[config.mk]
export PLATFORM = asap7
export DESIGN_NAME = branch_redirect_ctrl_flat
export DESIGN_NICKNAME = d
export VERILOG_FILES = /design/src/rtl/branch_redirect_ctrl_if.sv /design/src/rtl/branch_redirect_ctrl.sv /design/src/flat_wrapper.sv
export SDC_FILE = /design/constraint.sdc
export NUM_CORES = 1
export LEC_CHECK = 0
export BUFFER_PORTS_ARGS = -buffer_cell BUFx4_ASAP7_75t_R
export CAP_MARGIN = 10
export CORE_AREA = 0.5 0.5 16.9 17.1
export CORNER = BC
export DETAILED_ROUTE_END_ITERATION = 8
export DIE_AREA = 0 0 17.4 17.6
export PLACE_DENSITY = 0.73
export SYNTH_ARGS = -nofsm -noshare
export SYNTH_HDL_FRONTEND = slang
export SYNTH_SLANG_ARGS = --single-unit
[constraint.sdc]
# times in ps, capacitances in fF
create_clock -name clk -period 360 [get_ports clk]
set_clock_uncertainty 15 [all_clocks]
set_input_delay 36 -clock clk [delete_from_list [all_inputs] [get_ports clk]]
set_output_delay 36 -clock clk [all_outputs]
set_load 10 [all_outputs]
[src/rtl/branch_redirect_ctrl_if.sv]
// Signal bundle between the EX-stage redirect controller and its neighbours
// (EX operands/decode, branch comparator, fetch redirect handshake, statistics).
interface branch_redirect_ctrl_if #(
  parameter int XLEN  = 32,
  parameter int CNT_W = 16
);
  logic             ex_valid;
  logic             ex_is_branch;
  logic             ex_is_jal;
  logic             ex_is_jalr;
  logic [XLEN-1:0]  ex_pc;
  logic [XLEN-1:0]  ex_imm;
  logic [XLEN-1:0]  ex_rs1;
  logic             branch_taken;
  logic             ex_pred_taken;
  logic             fetch_ready;

  logic             redirect_valid;
  logic [XLEN-1:0]  redirect_pc;
  logic             flush_if;
  logic             flush_id;
  logic             ex_stall;
  logic [CNT_W-1:0] branch_cnt;
  logic [CNT_W-1:0] mispredict_cnt;

  // Pipeline/fetch side: drives EX state and the fetch handshake.
  modport master (
    output ex_valid, ex_is_branch, ex_is_jal, ex_is_jalr,
    output ex_pc, ex_imm, ex_rs1, branch_taken, ex_pred_taken, fetch_ready,
    input  redirect_valid, redirect_pc, flush_if, flush_id, ex_stall,
    input  branch_cnt, mispredict_cnt
  );

  // Controller side.
  modport slave (
    input  ex_valid, ex_is_branch, ex_is_jal, ex_is_jalr,
    input  ex_pc, ex_imm, ex_rs1, branch_taken, ex_pred_taken, fetch_ready,
    output redirect_valid, redirect_pc, flush_if, flush_id, ex_stall,
    output branch_cnt, mispredict_cnt
  );
endinterface

[src/rtl/branch_redirect_ctrl.sv]
// EX-stage control-flow resolution: detects mispredicted branches/jumps, issues a
// held redirect to fetch with flush/stall, and keeps saturating statistics.
module branch_redirect_ctrl #(
  parameter int XLEN  = 32,
  parameter int CNT_W = 16
) (
  input  logic                   clk,
  input  logic                   rst,
  branch_redirect_ctrl_if.slave  bus
);

  typedef enum logic {
    S_IDLE     = 1'b0,
    S_REDIRECT = 1'b1
  } state_t;

  state_t           state_q, state_d;
  logic [XLEN-1:0]  redirect_pc_q, redirect_pc_d;
  logic [CNT_W-1:0] branch_cnt_q, branch_cnt_d;
  logic [CNT_W-1:0] mispredict_cnt_q, mispredict_cnt_d;

  logic             cls_jal, cls_jalr, cls_br;
  logic             resolved;
  logic             actual_taken;
  logic             need_redirect;
  logic [XLEN-1:0]  pc_plus_imm;
  logic [XLEN-1:0]  rs1_plus_imm;
  logic [XLEN-1:0]  target;
  logic [XLEN-1:0]  fallthrough;
  logic [XLEN-1:0]  correct_pc;

  function automatic logic [CNT_W-1:0] sat_inc(input logic [CNT_W-1:0] v);
    logic [CNT_W-1:0] one;
    one = {{(CNT_W-1){1'b0}}, 1'b1};
    return (&v) ? v : v + one;
  endfunction

  // Resolution datapath: class decode with JAL > JALR > branch priority.
  always_comb begin
    cls_jal      = bus.ex_is_jal;
    cls_jalr     = !bus.ex_is_jal && bus.ex_is_jalr;
    cls_br       = !bus.ex_is_jal && !bus.ex_is_jalr && bus.ex_is_branch;
    resolved     = (state_q == S_IDLE) && bus.ex_valid && (cls_jal || cls_jalr || cls_br);

    pc_plus_imm  = bus.ex_pc + bus.ex_imm;
    rs1_plus_imm = bus.ex_rs1 + bus.ex_imm;
    fallthrough  = bus.ex_pc + XLEN'(4);
    target       = cls_jalr ? {rs1_plus_imm[XLEN-1:1], 1'b0} : pc_plus_imm;

    actual_taken = cls_jal || cls_jalr || (cls_br && bus.branch_taken);
    // JALR targets are never predicted, so it always redirects.
    need_redirect = cls_jalr || (actual_taken != bus.ex_pred_taken);
    correct_pc    = actual_taken ? target : fallthrough;
  end

  always_comb begin
    state_d          = state_q;
    redirect_pc_d    = redirect_pc_q;
    branch_cnt_d     = branch_cnt_q;
    mispredict_cnt_d = mispredict_cnt_q;

    unique case (state_q)
      S_IDLE: begin
        if (resolved) begin
          branch_cnt_d = sat_inc(branch_cnt_q);
          if (need_redirect) begin
            redirect_pc_d    = correct_pc;
            mispredict_cnt_d = sat_inc(mispredict_cnt_q);
            state_d          = S_REDIRECT;
          end
        end
      end
      S_REDIRECT: begin
        if (bus.fetch_ready) begin
          state_d = S_IDLE;
        end
      end
      default: state_d = S_IDLE;
    endcase
  end

  always_ff @(posedge clk or posedge rst) begin
    if (rst) begin
      state_q          <= S_IDLE;
      redirect_pc_q    <= '0;
      branch_cnt_q     <= '0;
      mispredict_cnt_q <= '0;
    end else begin
      state_q          <= state_d;
      redirect_pc_q    <= redirect_pc_d;
      branch_cnt_q     <= branch_cnt_d;
      mispredict_cnt_q <= mispredict_cnt_d;
    end
  end

  // Handshake outputs are pure state decodes, so they drop as soon as rst asserts.
  always_comb begin
    bus.redirect_valid = (state_q == S_REDIRECT);
    bus.flush_if       = (state_q == S_REDIRECT);
    bus.flush_id       = (state_q == S_REDIRECT);
    bus.ex_stall       = (state_q == S_REDIRECT);
    bus.redirect_pc    = redirect_pc_q;
    bus.branch_cnt     = branch_cnt_q;
    bus.mispredict_cnt = mispredict_cnt_q;
  end

endmodule

[src/flat_wrapper.sv]
// flat-port wrapper written by rule: the top's interface ports become plain ports
module branch_redirect_ctrl_flat 
#(
  parameter int XLEN  = 32,
  parameter int CNT_W = 16
)
  (clk, rst, bus_ex_valid, bus_ex_is_branch, bus_ex_is_jal, bus_ex_is_jalr, bus_ex_pc, bus_ex_imm, bus_ex_rs1, bus_branch_taken, bus_ex_pred_taken, bus_fetch_ready, bus_redirect_valid, bus_redirect_pc, bus_flush_if, bus_flush_id, bus_ex_stall, bus_branch_cnt, bus_mispredict_cnt);
  branch_redirect_ctrl_if #(.XLEN(XLEN), .CNT_W(CNT_W)) bus_i ();
  input  logic clk;
  input  logic rst;
  input wire logic [$bits(bus_i.ex_valid)-1:0] bus_ex_valid;
  input wire logic [$bits(bus_i.ex_is_branch)-1:0] bus_ex_is_branch;
  input wire logic [$bits(bus_i.ex_is_jal)-1:0] bus_ex_is_jal;
  input wire logic [$bits(bus_i.ex_is_jalr)-1:0] bus_ex_is_jalr;
  input wire logic [$bits(bus_i.ex_pc)-1:0] bus_ex_pc;
  input wire logic [$bits(bus_i.ex_imm)-1:0] bus_ex_imm;
  input wire logic [$bits(bus_i.ex_rs1)-1:0] bus_ex_rs1;
  input wire logic [$bits(bus_i.branch_taken)-1:0] bus_branch_taken;
  input wire logic [$bits(bus_i.ex_pred_taken)-1:0] bus_ex_pred_taken;
  input wire logic [$bits(bus_i.fetch_ready)-1:0] bus_fetch_ready;
  output wire logic [$bits(bus_i.redirect_valid)-1:0] bus_redirect_valid;
  output wire logic [$bits(bus_i.redirect_pc)-1:0] bus_redirect_pc;
  output wire logic [$bits(bus_i.flush_if)-1:0] bus_flush_if;
  output wire logic [$bits(bus_i.flush_id)-1:0] bus_flush_id;
  output wire logic [$bits(bus_i.ex_stall)-1:0] bus_ex_stall;
  output wire logic [$bits(bus_i.branch_cnt)-1:0] bus_branch_cnt;
  output wire logic [$bits(bus_i.mispredict_cnt)-1:0] bus_mispredict_cnt;
  assign bus_i.ex_valid = bus_ex_valid;
  assign bus_i.ex_is_branch = bus_ex_is_branch;
  assign bus_i.ex_is_jal = bus_ex_is_jal;
  assign bus_i.ex_is_jalr = bus_ex_is_jalr;
  assign bus_i.ex_pc = bus_ex_pc;
  assign bus_i.ex_imm = bus_ex_imm;
  assign bus_i.ex_rs1 = bus_ex_rs1;
  assign bus_i.branch_taken = bus_branch_taken;
  assign bus_i.ex_pred_taken = bus_ex_pred_taken;
  assign bus_i.fetch_ready = bus_fetch_ready;
  assign bus_redirect_valid = bus_i.redirect_valid;
  assign bus_redirect_pc = bus_i.redirect_pc;
  assign bus_flush_if = bus_i.flush_if;
  assign bus_flush_id = bus_i.flush_id;
  assign bus_ex_stall = bus_i.ex_stall;
  assign bus_branch_cnt = bus_i.branch_cnt;
  assign bus_mispredict_cnt = bus_i.mispredict_cnt;
  branch_redirect_ctrl #(.XLEN(XLEN), .CNT_W(CNT_W)) u_core (.clk(clk), .rst(rst), .bus(bus_i));
endmodule
[asap7_excerpts/config.mk]
# From asap7/config.mk (excerpt)
# A value set with ?= is a default, which the design's own settings replace.
export DONT_USE_CELLS          = *x1p*_ASAP7* *xp*_ASAP7*
export DONT_USE_CELLS          += SDF* ICG*
export IO_PLACER_H             ?= M4
export IO_PLACER_V             ?= M5
export PLACE_DENSITY ?= 0.60
export MIN_ROUTING_LAYER       ?= M2
export MIN_CLK_ROUTING_LAYER   ?= M4
export MAX_ROUTING_LAYER       ?= M7
[asap7_excerpts/tech.lef]
# From asap7/lef/asap7_tech_1x_201209.lef (excerpt)
LAYER M1
  TYPE ROUTING ;
  DIRECTION VERTICAL ;
  PITCH 0.036 ;
  WIDTH 0.018 ;
END M1
LAYER M2
  TYPE ROUTING ;
  DIRECTION HORIZONTAL ;
  WIDTH 0.018 ;
  PITCH 0.045 0.036 ;
END M2
LAYER M3
  TYPE ROUTING ;
  DIRECTION VERTICAL ;
  PITCH 0.036 ;
  WIDTH 0.018 ;
END M3
LAYER M4
  TYPE ROUTING ;
  DIRECTION HORIZONTAL ;
  PITCH 0.048 ;
  WIDTH 0.024 ;
END M4
LAYER M5
  TYPE ROUTING ;
  DIRECTION VERTICAL ;
  PITCH 0.048 ;
  WIDTH 0.024 ;
END M5
LAYER M6
  TYPE ROUTING ;
  DIRECTION HORIZONTAL ;
  PITCH 0.064 ;
  WIDTH 0.032 ;
END M6
LAYER M7
  TYPE ROUTING ;
  DIRECTION VERTICAL ;
  PITCH 0.064 ;
  WIDTH 0.032 ;
  TYPE ROUTING ;
  DIRECTION VERTICAL ;
END M7
# From asap7/lef/asap7sc7p5t_28_R_1x_220121a.lef (excerpt)
SITE asap7sc7p5t
  CLASS CORE ;
  SIZE 0.054 BY 0.270 ;
END asap7sc7p5t
[asap7_excerpts/setRC.tcl]
# From asap7/setRC.tcl (excerpt)
# Resistance in kohm and capacitance in fF, per um of wire. Final timing uses extracted values instead.
set_layer_rc -layer M2 -resistance 4.62311E-02 -capacitance 1.84542E-01
set_layer_rc -layer M3 -resistance 3.63251E-02 -capacitance 1.53955E-01
set_layer_rc -layer M4 -resistance 2.03083E-02 -capacitance 1.89434E-01
set_layer_rc -layer M5 -resistance 1.93005E-02 -capacitance 1.71593E-01
set_layer_rc -layer M6 -resistance 1.18619E-02 -capacitance 1.76146E-01
set_layer_rc -layer M7 -resistance 1.25311E-02 -capacitance 1.47030E-01
set_wire_rc -signal -resistance 3.23151E-02 -capacitance 1.73323E-01
set_wire_rc -clock -resistance 5.13971E-02 -capacitance 1.44549E-01
[asap7_excerpts/cells.lib]
/* Excerpt of the cell library that the flow read, with its values unchanged. Cells: for some kinds
   of gate, the type with the most instances after synthesis of the first run. Some cells of the
   worst setup path after synthesis of the first run are included. Some of that path's arcs have
   their delay table, in full. Of an arc's conditions, only those that set its delay on the path are
   kept. Further tables are examples, with their first few index points only. Units and nominal
   conditions, the same in each file, are given once. Other cells, attributes and tables are
   omitted. */
/* asap7/lib/NLDM/asap7sc7p5t_AO_RVT_FF_nldm_211120.lib.gz */
library (asap7sc7p5t_AO_RVT_FF_nldm_211120) {
  delay_model : table_lookup;
  capacitive_load_unit (1,ff);
  leakage_power_unit : "1pW";
  time_unit : "1ps";
  voltage_unit : "1V";
  nom_temperature : 0;
  nom_voltage : 0.77;
  operating_conditions (PVT_0P77V_0C) {
    process : 1;
    temperature : 0;
    voltage : 0.77;
  }
  cell (AO21x1_ASAP7_75t_R) {
    area : 0.08748;
    leakage_power () {
      value : 82.0151;
    }
    pin (Y) {
      direction : output;
      function : "(A1 * A2) + (B)";
    }
    pin (A1) {
      direction : input;
      capacitance : 0.620008;
    }
    pin (A2) {
      direction : input;
      capacitance : 0.634173;
    }
    pin (B) {
      direction : input;
      capacitance : 0.634463;
    }
  }
}
/* asap7/lib/NLDM/asap7sc7p5t_INVBUF_RVT_FF_nldm_220122.lib.gz */
library (asap7sc7p5t_INVBUF_RVT_FF_nldm_211120) {
  lu_table_template (delay_template_7x7_x1) {
    variable_1 : input_net_transition;
    variable_2 : total_output_net_capacitance;
  }
  cell (BUFx2_ASAP7_75t_R) {
    area : 0.0729;
    leakage_power () {
      value : 86.9786;
    }
    pin (Y) {
      direction : output;
      function : "A";
      timing () {
        related_pin : "A";
        timing_sense : positive_unate;
        timing_type : combinational;
        cell_rise (delay_template_7x7_x1) {
          index_1 ("5, 10, 20, 40, 80, 160, 320");
          index_2 ("1.44, 2.88, 5.76, 11.52, 23.04, 46.08, 92.16");
          values ( \
            "12.833, 15.1458, 19.2469, 27.0069, 42.2618, 72.6543, 133.354", \
            "14.375, 16.6819, 20.7855, 28.5441, 43.7948, 74.1835, 134.892", \
            "17.1077, 19.4002, 23.4934, 31.2509, 46.5124, 76.8973, 137.61", \
            "20.8177, 23.184, 27.2907, 35.1222, 50.3904, 80.7705, 141.482", \
            "25.6039, 28.1015, 32.3042, 40.0777, 55.4388, 85.8452, 146.558", \
            "31.6728, 34.398, 38.8072, 46.5747, 61.8341, 92.0182, 152.527", \
            "38.4882, 41.6179, 46.4592, 54.3858, 69.8277, 100.137, 160.306" \
          );
        }
      }
    }
    pin (A) {
      direction : input;
      capacitance : 0.577042;
    }
  }
  cell (INVx1_ASAP7_75t_R) {
    area : 0.04374;
    leakage_power () {
      value : 32.6162;
    }
    pin (Y) {
      direction : output;
      function : "!A";
    }
    pin (A) {
      direction : input;
      capacitance : 0.683716;
    }
  }
}
/* asap7/lib/NLDM/asap7sc7p5t_OA_RVT_FF_nldm_211120.lib.gz */
library (asap7sc7p5t_OA_RVT_FF_nldm_211120) {
  lu_table_template (delay_template_7x7_x1) {
    variable_1 : input_net_transition;
    variable_2 : total_output_net_capacitance;
  }
  cell (OA21x2_ASAP7_75t_R) {
    area : 0.10206;
    pin (Y) {
      direction : output;
      function : "(A1 * B) + (A2 * B)";
      timing () {
        related_pin : "B";
        timing_sense : positive_unate;
        timing_type : combinational;
        when : "(A1 * !A2)";
        cell_rise (delay_template_7x7_x1) {
          index_1 ("5, 10, 20, 40, 80, 160, 320");
          index_2 ("1.44, 2.88, 5.76, 11.52, 23.04, 46.08, 92.16");
          values ( \
            "16.2206, 18.7715, 23.1502, 31.1067, 46.4611, 76.8978, 137.659", \
            "17.1387, 19.688, 24.067, 32.0298, 47.3849, 77.8255, 138.587", \
            "18.9316, 21.4773, 25.8598, 33.8223, 49.1643, 79.6105, 140.368", \
            "21.713, 24.3251, 28.7729, 36.8195, 52.1936, 82.6403, 143.418", \
            "25.7161, 28.3808, 32.8934, 40.9589, 56.4464, 86.9932, 147.727", \
            "31.0501, 33.8855, 38.5195, 46.6284, 62.1785, 92.6434, 153.608", \
            "37.5161, 40.666, 45.6937, 54.1401, 69.7116, 100.244, 161.192" \
          );
        }
      }
    }
    pin (A1) {
      direction : input;
      capacitance : 0.618357;
    }
    pin (A2) {
      direction : input;
      capacitance : 0.64849;
    }
    pin (B) {
      direction : input;
      capacitance : 0.636321;
    }
  }
}
/* asap7/lib/NLDM/asap7sc7p5t_SIMPLE_RVT_FF_nldm_211120.lib.gz */
library (asap7sc7p5t_SIMPLE_RVT_FF_nldm_250407) {
  lu_table_template (delay_template_7x7) {
    variable_1 : input_net_transition;
    variable_2 : total_output_net_capacitance;
  }
  power_lut_template (power_template_7x7) {
    variable_1 : input_transition_time;
    variable_2 : total_output_net_capacitance;
  }
  cell (AND2x2_ASAP7_75t_R) {
    area : 0.08748;
    cell_leakage_power : 91.3895;
    leakage_power () {
      value : 91.3895;
    }
    pin (Y) {
      direction : output;
      function : "(A * B)";
      internal_power () {
        related_pin : "B";
        rise_power (power_template_7x7) {
          index_1 ("5, 10, 20");
          index_2 ("1.44, 2.88");
          values ( \
            "0.577474, 0.596758", \
            "0.568742, 0.585598", \
            "0.557753, 0.568179" \
          );
        }
      }
    }
    pin (A) {
      direction : input;
      capacitance : 0.565527;
    }
    pin (B) {
      direction : input;
      capacitance : 0.577011;
    }
  }
  cell (AND4x1_ASAP7_75t_R) {
    area : 0.10206;
    pin (Y) {
      direction : output;
      function : "(A * B * C * D)";
      timing () {
        related_pin : "D";
        timing_sense : positive_unate;
        timing_type : combinational;
        cell_rise (delay_template_7x7) {
          index_1 ("5, 10, 20, 40, 80, 160, 320");
          index_2 ("0.72, 1.44, 2.88, 5.76, 11.52, 23.04, 46.08");
          values ( \
            "21.5407, 24.4278, 29.2699, 37.665, 53.196, 83.5155, 143.911", \
            "22.1376, 25.022, 29.858, 38.2563, 53.791, 84.1086, 144.489", \
            "23.1777, 26.0617, 30.894, 39.2961, 54.8279, 85.1505, 145.556", \
            "24.6138, 27.5692, 32.4811, 40.9674, 56.5559, 86.8762, 147.269", \
            "26.7493, 29.7651, 34.758, 43.3363, 59.0565, 89.5232, 149.919", \
            "29.9204, 33.1069, 38.3001, 47.0652, 62.9146, 93.4259, 153.977", \
            "34.1975, 37.717, 43.3561, 52.6223, 68.9572, 99.7136, 160.329" \
          );
        }
      }
    }
    pin (A) {
      direction : input;
      capacitance : 0.65759;
    }
    pin (B) {
      direction : input;
      capacitance : 0.613859;
    }
    pin (C) {
      direction : input;
      capacitance : 0.612111;
    }
    pin (D) {
      direction : input;
      capacitance : 0.630056;
    }
  }
  cell (XOR2x2_ASAP7_75t_R) {
    area : 0.16038;
    cell_leakage_power : 157.72;
    leakage_power () {
      value : 157.72;
    }
    pin (Y) {
      direction : output;
      function : "(A * !B) + (!A * B)";
      internal_power () {
        related_pin : "B";
        rise_power (power_template_7x7) {
          index_1 ("5, 10");
          index_2 ("1.44, 2.88, 5.76");
          values ( \
            "1.3127, 1.32641, 1.34903", \
            "1.30027, 1.31675, 1.33465" \
          );
        }
      }
    }
    pin (A) {
      direction : input;
      capacitance : 0.995826;
    }
    pin (B) {
      direction : input;
      capacitance : 1.08174;
    }
  }
}
[Cells and area after synthesis of the first run, for the excerpt's cell types]
Cells by type
  AND2x2: count 143, area 12.510 um^2
  AO21x1: count 110, area 9.623 um^2
  XOR2x2: count 92, area 14.755 um^2
  INVx1: count 86, area 3.762 um^2
  BUFx2: count 75, area 5.468 um^2
  AND4x1: count 31, area 3.164 um^2
  OA21x2: count 18, area 1.837 um^2
  types not in the excerpt (35): count 510, area 80.409 um^2
  total: count 1065, area 131.526 um^2

[Worst setup path after synthesis of the first run, arc by arc]
OpenSTA, ideal clock, no wires.
Start of the path
  path kind: in2reg
  input arrival: 36.0 ps
Arcs
  BUFx2: pins A to Y, edge in and out rise to rise, input slew 0.0 ps, load capacitance 5.83 fF, arc delay 17.8 ps, arrival at the output 53.8 ps
  AND5x2: pins B to Y, edge in and out rise to rise, input slew 20.2 ps, load capacitance 3.53 fF, arc delay 31.9 ps, arrival at the output 85.7 ps
  AND4x2: pins D to Y, edge in and out rise to rise, input slew 18.3 ps, load capacitance 3.35 fF, arc delay 31.9 ps, arrival at the output 117.7 ps
  AND4x1: pins B to Y, edge in and out rise to rise, input slew 18.0 ps, load capacitance 2.74 fF, arc delay 30.1 ps, arrival at the output 147.7 ps
  AND3x2: pins C to Y, edge in and out rise to rise, input slew 22.3 ps, load capacitance 4.03 fF, arc delay 27.9 ps, arrival at the output 175.7 ps
  AND3x1: pins B to Y, edge in and out rise to rise, input slew 18.3 ps, load capacitance 2.29 fF, arc delay 24.5 ps, arrival at the output 200.2 ps
  AND4x1: pins D to Y, edge in and out rise to rise, input slew 18.2 ps, load capacitance 2.13 fF, arc delay 28.2 ps, arrival at the output 228.3 ps
  AND2x2: pins B to Y, edge in and out rise to rise, input slew 18.8 ps, load capacitance 1.01 fF, arc delay 17.6 ps, arrival at the output 246.0 ps
  XNOR2x2: pins B to Y, edge in and out rise to fall, input slew 7.4 ps, load capacitance 1.25 fF, arc delay 24.8 ps, arrival at the output 270.8 ps
  AOI22x1: pins B2 to Y, edge in and out fall to rise, input slew 8.1 ps, load capacitance 0.64 fF, arc delay 9.3 ps, arrival at the output 280.1 ps
  OA21x2: pins B to Y, edge in and out rise to rise, input slew 15.1 ps, load capacitance 0.62 fF, arc delay 16.6 ps, arrival at the output 296.7 ps
End of the path
  data arrival time: 296.7 ps
  data required time: 330.3 ps
  path slack: 33.7 ps

==> impl_metrics.ini, run 1 <==
[timing]
hold-worst-slack_ps = 6.90
hold_viol = 0
slew_headroom = 0.208
rsz0062_at_grt = false
tns_ps = 0
worst_pin_slew_ps = 253
setup_viol = 0
period_needed_ps = 335
report.final.slew_viol_count = 0
fmax_ghz = 2.99
fin_crit_sh = 0.930

[clock_tree]
post_cts_resized = 0
clkLatencyLatePin_ps = 46
clockRootBuffer = BUFx4
post-cts-setup-buffer-count = 0
clockBufferDepth = 2
cts.reportedPaths.clkPinSlew_ps = 17
cts_tree = built
cts-buffers-inserted = 9
htreeDepth = 3
clock_sinks = 65

[place]
gp_congestion = 0.577
io_buffer_count = 172
place_hpwl_um = 2430

[worst_setup_path]
worstPathCellList = OR5x1, OR5x1, OR5x1, OAI21x1, OR3x1, OR2x2, OR4x1, OR3x1, OR3x1, AND2x2
crit_type = flop to flop
crit_path_max_incr_delay_ps = 53
endpoint_kind = flop
slowest_stage = DFFASRHQNx1
cp-start-kind = flop
regToRegSetupSlack_ps = 25
cp_top_family = simple AND/OR/NAND/NOR gates
required_ps = 378
crit_buf_inv = 0
worst-path-max-fanout = 5
crit_arrival_ps = 353

[global_route]
grt_overflow_total = 0
track_usage = 0.113
grt_pass1_wl_um = 4460
grt_max_degree = 66
grt_pass1_vias = 9170

[die]
io_pins = 173
core_um2 = 269
die_area_um2 = 306
die_h_um = 17.6
start_util = 0.490
rows = 61
die_w_um = 17.4

[pwr]
peakVddDrop_uv = 8310
cellLeakagePower_uw = 0.102
power.internal_uw = 985
net-switching-power_uw = 798
combPwrFrac = 0.648
power_density_nw_per_um2 = 11700
netSwitchingFraction = 0.447
seqPwrFrac = 0.240
p_clk_frac = 0.113

[final_layout]
final_cell_mix = BUFx4, AND2x2, AO21x1
final_common_cell = BUFx4
syn_to_final_growth_pct = 15.5
nNetsFinal = 1348
num_antenna_cells = 0
postLayoutCoreUtil = 0.566
drive_gt1_frac = 0.514

[synthesis]
yosys_warnings = 1
ys_seq_elements = 65
avgSynthCellArea_um2 = 0.123
synth_cells = 1065
syn_area_um2 = 132
synth_seq_area_share = 0.187
yosysUniqueCellTypes = 42

[worst_hold_path]
holdCritPathClass = primary input to flop

[routing]
drt-total-wl_um = 2890
wl_m3_um = 1380
final_antenna_net_count = 0
remaining_drc_errors = 0
routedWlPerCell_um = 2.11
via_per_inst = 7.46
m2_length_um = 1130
drt_iter0_markers = 199
dr.pass1.iters = 4
m4WireLength_um = 286
vias = 10200

[run]
cap_violations = 0

[run_status]
run_status = complete, no violations
-- registers in the layout, summed over array words and instances, names as in the netlist --
register / flops
u_core.bus.ex_stall: 1
u_core.bus.branch_cnt: 16
u_core.bus.redirect_pc: 32
u_core.bus.mispredict_cnt: 16
-- cells by family after synthesis --
family,count (synthesis),share of synthesized area
AND/OR/NAND/NOR,346,0.243
buffers and inverters,167,0.0753
adder cells (fa/ha/maj),51,0.0520
other,1,0.000333
AO/OA/AOI/OAI,273,0.245
XOR/XNOR,162,0.198
flip-flops,65,0.187
-- cell type report --
type | instances | area, um2
Clock buffer | 12 | 1.40
Clock inverter | 4 | 0.306
Fill cell | 1520 | 117
Inverter | 86 | 3.78
Multi-Input combinational cell | 832 | 96.9
Sequential cell | 65 | 24.6
Tap cell | 122 | 3.56
Tie cell | 65 | 2.84
Timing Repair Buffer | 182 | 18.5
-- worst register-to-register path: stages, from the launching register on --
cell and delay, ps:
DFFASRHQNx1 53, OR5x1 42, OR5x1 34, OR5x1 39, OAI21x1 21, OR3x1 20, OR2x2 20, OR4x1 21
OR3x1 23, OR3x1 19, AND2x2 16
-- routing by layer --
metal  up-vias  global-route usage  share of wire
M7           -                   0              0
M2        5533               0.280           0.39
M1        3974                   -              -
M6           0                   0              0
M3         608               0.227           0.48
M4          93              0.0160          0.099
M5           0              0.0267          0.032
-- repair_timing --
| item | 4_1_cts | 5_1_grt |
|---|---|---|
| hold buffers | 2 | 0 |
| endpoints found under the setup margin | 0 | 0 |
| endpoints found under the hold margin | 1 | 0 |
-- power by group through the flow --
stage	Clock, uW	Combinational [uW]	Sequential (uW)
final	201	1150	428
after detailed placement	0	1160	435
after global routing	212	1190	433
after CTS	203	1160	428
after floorplan	0	914	426
after global placement	0	1150	433
-- cell usage after synthesis, drive strengths merged --
cell type | n | area, um2
AND2 | 143 | 12.5
AND3 | 59 | 5.19
AND4 | 32 | 3.28
AND5 | 1 | 0.292
AO21 | 110 | 9.62
AO211 | 4 | 0.933
AO22 | 4 | 0.525
AO221 | 26 | 3.79
AO222 | 1 | 0.175
AO31 | 10 | 2.33
AO32 | 2 | 0.233
AOI21 | 22 | 2.57
AOI211 | 10 | 1.75
AOI22 | 8 | 1.17
AOI221 | 3 | 0.612
BUF | 81 | 6.14
DFFASRHQN | 65 | 24.6
FA | 2 | 0.408
INV | 86 | 3.76
MAJ | 49 | 6.43
NAND2 | 21 | 1.84
NAND3 | 5 | 0.802
NOR2 | 12 | 1.05
NOR3 | 4 | 0.642
OA21 | 18 | 1.84
OA211 | 25 | 2.92
OA22 | 2 | 0.292
OA222 | 2 | 0.350
OAI21 | 25 | 2.92
OAI22 | 1 | 0.146
OR2 | 22 | 1.92
OR3 | 33 | 2.89
OR4 | 6 | 0.612
OR5 | 8 | 0.933
TIEHI | 1 | 0.0437
XNOR2 | 70 | 11.2
XOR2 | 92 | 14.8
-- per-stage QoR --
step           cells  worst slack, ps  cell area [um2]  power, uW
4_1_cts         1368             25.8              152       1790
5_1_grt         1368             17.0              152       1840
6_report        1368             25.1              152       1780
2_1_floorplan   1129             33.7              134       1340
3_5_place_dp    1350             17.0              150       1590
3_3_place_gp    1350             19.4              150       1580
-- final timing paths --
path	end	cells after the start	startpoint
min in group asynchronous	u_core.bus.mispredict_cnt[5]$_DFFE_PP0P_	2	rst
worst min-delay path	u_core.bus.ex_stall$_DFF_PP0_	4	bus_fetch_ready
worst max-delay path	u_core.bus.mispredict_cnt[13]$_DFFE_PP0P_	10	u_core.bus.mispredict_cnt[3]$_DFFE_PP0P_
worst min register to register	u_core.bus.redirect_pc[10]$_DFFE_PP0P_	1	u_core.bus.redirect_pc[10]$_DFFE_PP0P_
max in group asynchronous	u_core.bus.branch_cnt[10]$_DFFE_PP0P_	2	rst
worst max register to register	u_core.bus.mispredict_cnt[13]$_DFFE_PP0P_	10	u_core.bus.mispredict_cnt[3]$_DFFE_PP0P_
(Power assumes the default switching activity.)
==> run 2, diff against run 1 <==
- CORE_AREA: 0.5 0.5 16.9 17.1 -> 0.5 0.5 12.9 22.3
- DIE_AREA: 0 0 17.4 17.6 -> 0 0 13.4 22.8
- RECOVER_POWER: not set -> 100
==> run 2 against run 1 <==
Effect of this change: the flow now finishes with violations (capacitance limit, slew limit); highest routed layer unchanged; critical endpoint unchanged; non-clock buffer count rose by 1; sequential share of layout area about the same; critical path depth is the same; clock power is 38% higher; global-route usage increased by 1.1 points; total power grew 2.0%; final area shrank 0.13%.
==> impl_metrics.ini, run 2 (same netlist as run 1, synthesis figures left out) <==
[run]
cap_violations = 1

[timing]
worst_pin_slew_ps = 407
fmax_ghz = 2.99
period_needed_ps = 334
setup_viol = 0
slew_headroom = -0.273
fin_crit_sh = 0.929
final.setup.worst_slack_ps = 25.6
tns_ps = 0
rsz0062_at_grt = false
hold_viol = 0
report.final.slew_viol_count = 66

[place]
dp_slack_ps = 19.7
place_hpwl_um = 2730
post-place-cells = 1389
io_buffer_count = 172
gp_congestion = 0.580

[routing]
remaining_drc_errors = 0
final_antenna_net_count = 0
drt_iter0_markers = 225
via_per_inst = 7.28
drt-total-wl_um = 3190
vias = 10200
routedWlPerCell_um = 2.27
dr.pass1.iters = 4

[pwr]
netSwitchingFraction = 0.448
power.internal_uw = 1000
seqPwrFrac = 0.237
peakVddDrop_uv = 3400
combPwrFrac = 0.610
cellLeakagePower_uw = 0.100
p_total_uw = 1820
p_clk_frac = 0.153
power_density_nw_per_um2 = 12000
net-switching-power_uw = 814

[die]
io_pins = 173
core_um2 = 266
die_w_um = 13.4
rows = 80
die_h_um = 22.8
start_util = 0.495
die_area_um2 = 306

[clock_tree]
cts.reportedPaths.clkPinSlew_ps = 13
clockBufferDepth = 2
clockRootBuffer = BUFx8
clock_sinks = 65
post-cts-setup-buffer-count = 0
cts_tree = built
htreeDepth = 3
cts-buffers-inserted = 9
clkLatencyLatePin_ps = 41

[worst_setup_path]
endpoint_kind = flop
slowest_stage = DFFASRHQNx1
required_ps = 371
crit_arrival_ps = 345
crit_path_max_incr_delay_ps = 51
cp-start-kind = flop
worst-path-max-fanout = 4
crit_buf_inv = 0
worstPathCellList = OR5x1, OR5x1, OR5x1, OAI21x1, OR3x1, OR2x2, OR4x1, OR3x1, OR3x1, AND2x2
crit_type = flop to flop
cp_top_family = simple AND/OR/NAND/NOR gates

[global_route]
grt_max_degree = 66
track_usage = 0.124
grt_overflow_total = 0
grt_pass1_vias = 9690
grt_pass1_wl_um = 4840

[final_layout]
fillers = 1490
nNetsFinal = 1349
syn_to_final_growth_pct = 15.4
largest_register_ffs = 32
final_cell_mix = AND2x2, AO21x1, BUFx4
num_antenna_cells = 0
finalNonFillerCells = 1407
drive_gt1_frac = 0.511
final_common_cell = AND2x2

[worst_hold_path]
holdCritPathClass = primary input to flop

[run_status]
failed_checks = capacitance limit, slew limit
run_status = finished, violations left
[run 2: power by group through the flow]
stage / clock (uW) / sequential, uW / combinational (uW)
6_report: 277 / 432 / 1110
5_1_grt: 290 / 437 / 1140
4_1_cts: 279 / 431 / 1170
3_5_place_dp: 0 / 436 / 1160
3_3_place_gp: 0 / 434 / 1160
2_1_floorplan: 0 / 426 / 914
[run 2: path summary, 6_finish.rpt]
check | start | to | slack, ps | depth (start not counted)
min in group asynchronous | rst | u_core.bus.mispredict_cnt[2]$_DFFE_PP0P_ | 95 | 2
worst min-delay path | bus_fetch_ready | u_core.bus.ex_stall$_DFF_PP0_ | 12 | 4
worst min register to register | u_core.bus.redirect_pc[8]$_DFFE_PP0P_ | u_core.bus.redirect_pc[8]$_DFFE_PP0P_ | 24 | 1
worst max-delay path | u_core.bus.mispredict_cnt[3]$_DFFE_PP0P_ | u_core.bus.mispredict_cnt[13]$_DFFE_PP0P_ | 26 | 10
max in group asynchronous | rst | u_core.bus.redirect_pc[1]$_DFFE_PP0P_ | 180 | 2
worst max register to register | u_core.bus.mispredict_cnt[3]$_DFFE_PP0P_ | u_core.bus.mispredict_cnt[13]$_DFFE_PP0P_ | 26 | 10
[run 2: stage by stage]
| step | area, um2 | hold WS (ps) | util |
|---|---|---|---|
| after floorplan | 134 | 16.7 | - |
| after global placement | 151 | 23.2 | 0.569 |
| after detailed placement | 151 | 23.6 | 0.569 |
| after CTS | 154 | 0.137 | 0.579 |
| after global routing | 152 | 10.4 | 0.571 |
| final | 152 | 12.4 | 0.571 |
[run 2: worst register-to-register path: stages, from the launching register on]
cell	delay (ps)
DFFASRHQNx1	51
OR5x1	45
OR5x1	35
OR5x1	41
OAI21x1	14
OR3x1	19
OR2x2	20
OR4x1	21
OR3x1	23
OR3x1	20
AND2x2	16
[run 2: final cells by class]
class / instances / area [um2] / area share
Tie cell: 65 / 2.84 / 0.0187
Multi-Input combinational cell: 832 / 96.7 / 0.637
Tap cell: 160 / 4.67 / 0.0307
Clock inverter: 3 / 0.248 / 0.00163
Timing Repair Buffer: 183 / 16.6 / 0.109
Sequential cell: 65 / 24.6 / 0.162
Inverter: 86 / 3.76 / 0.0248
Clock buffer: 13 / 2.29 / 0.0151
[run 2: what timing repair did]
action,CTS,global route
setup endpoints to repair,0,0
hold endpoints to repair,1,1
hold buffers,1,1
resized for setup,0,0
[run 2: metal layers]
metal / track usage / wire length, um / share of wire / vias up
M1: - / - / - / 3977
M2: 0.224 / 990 / 0.31 / 5659
M3: 0.320 / 1940 / 0.61 / 507
M4: 0.0187 / 184 / 0.058 / 98
M5: 0.0234 / 73 / 0.023 / 0
M6: 0 / 0 / 0 / 0
M7: 0 / 0 / 0 / -
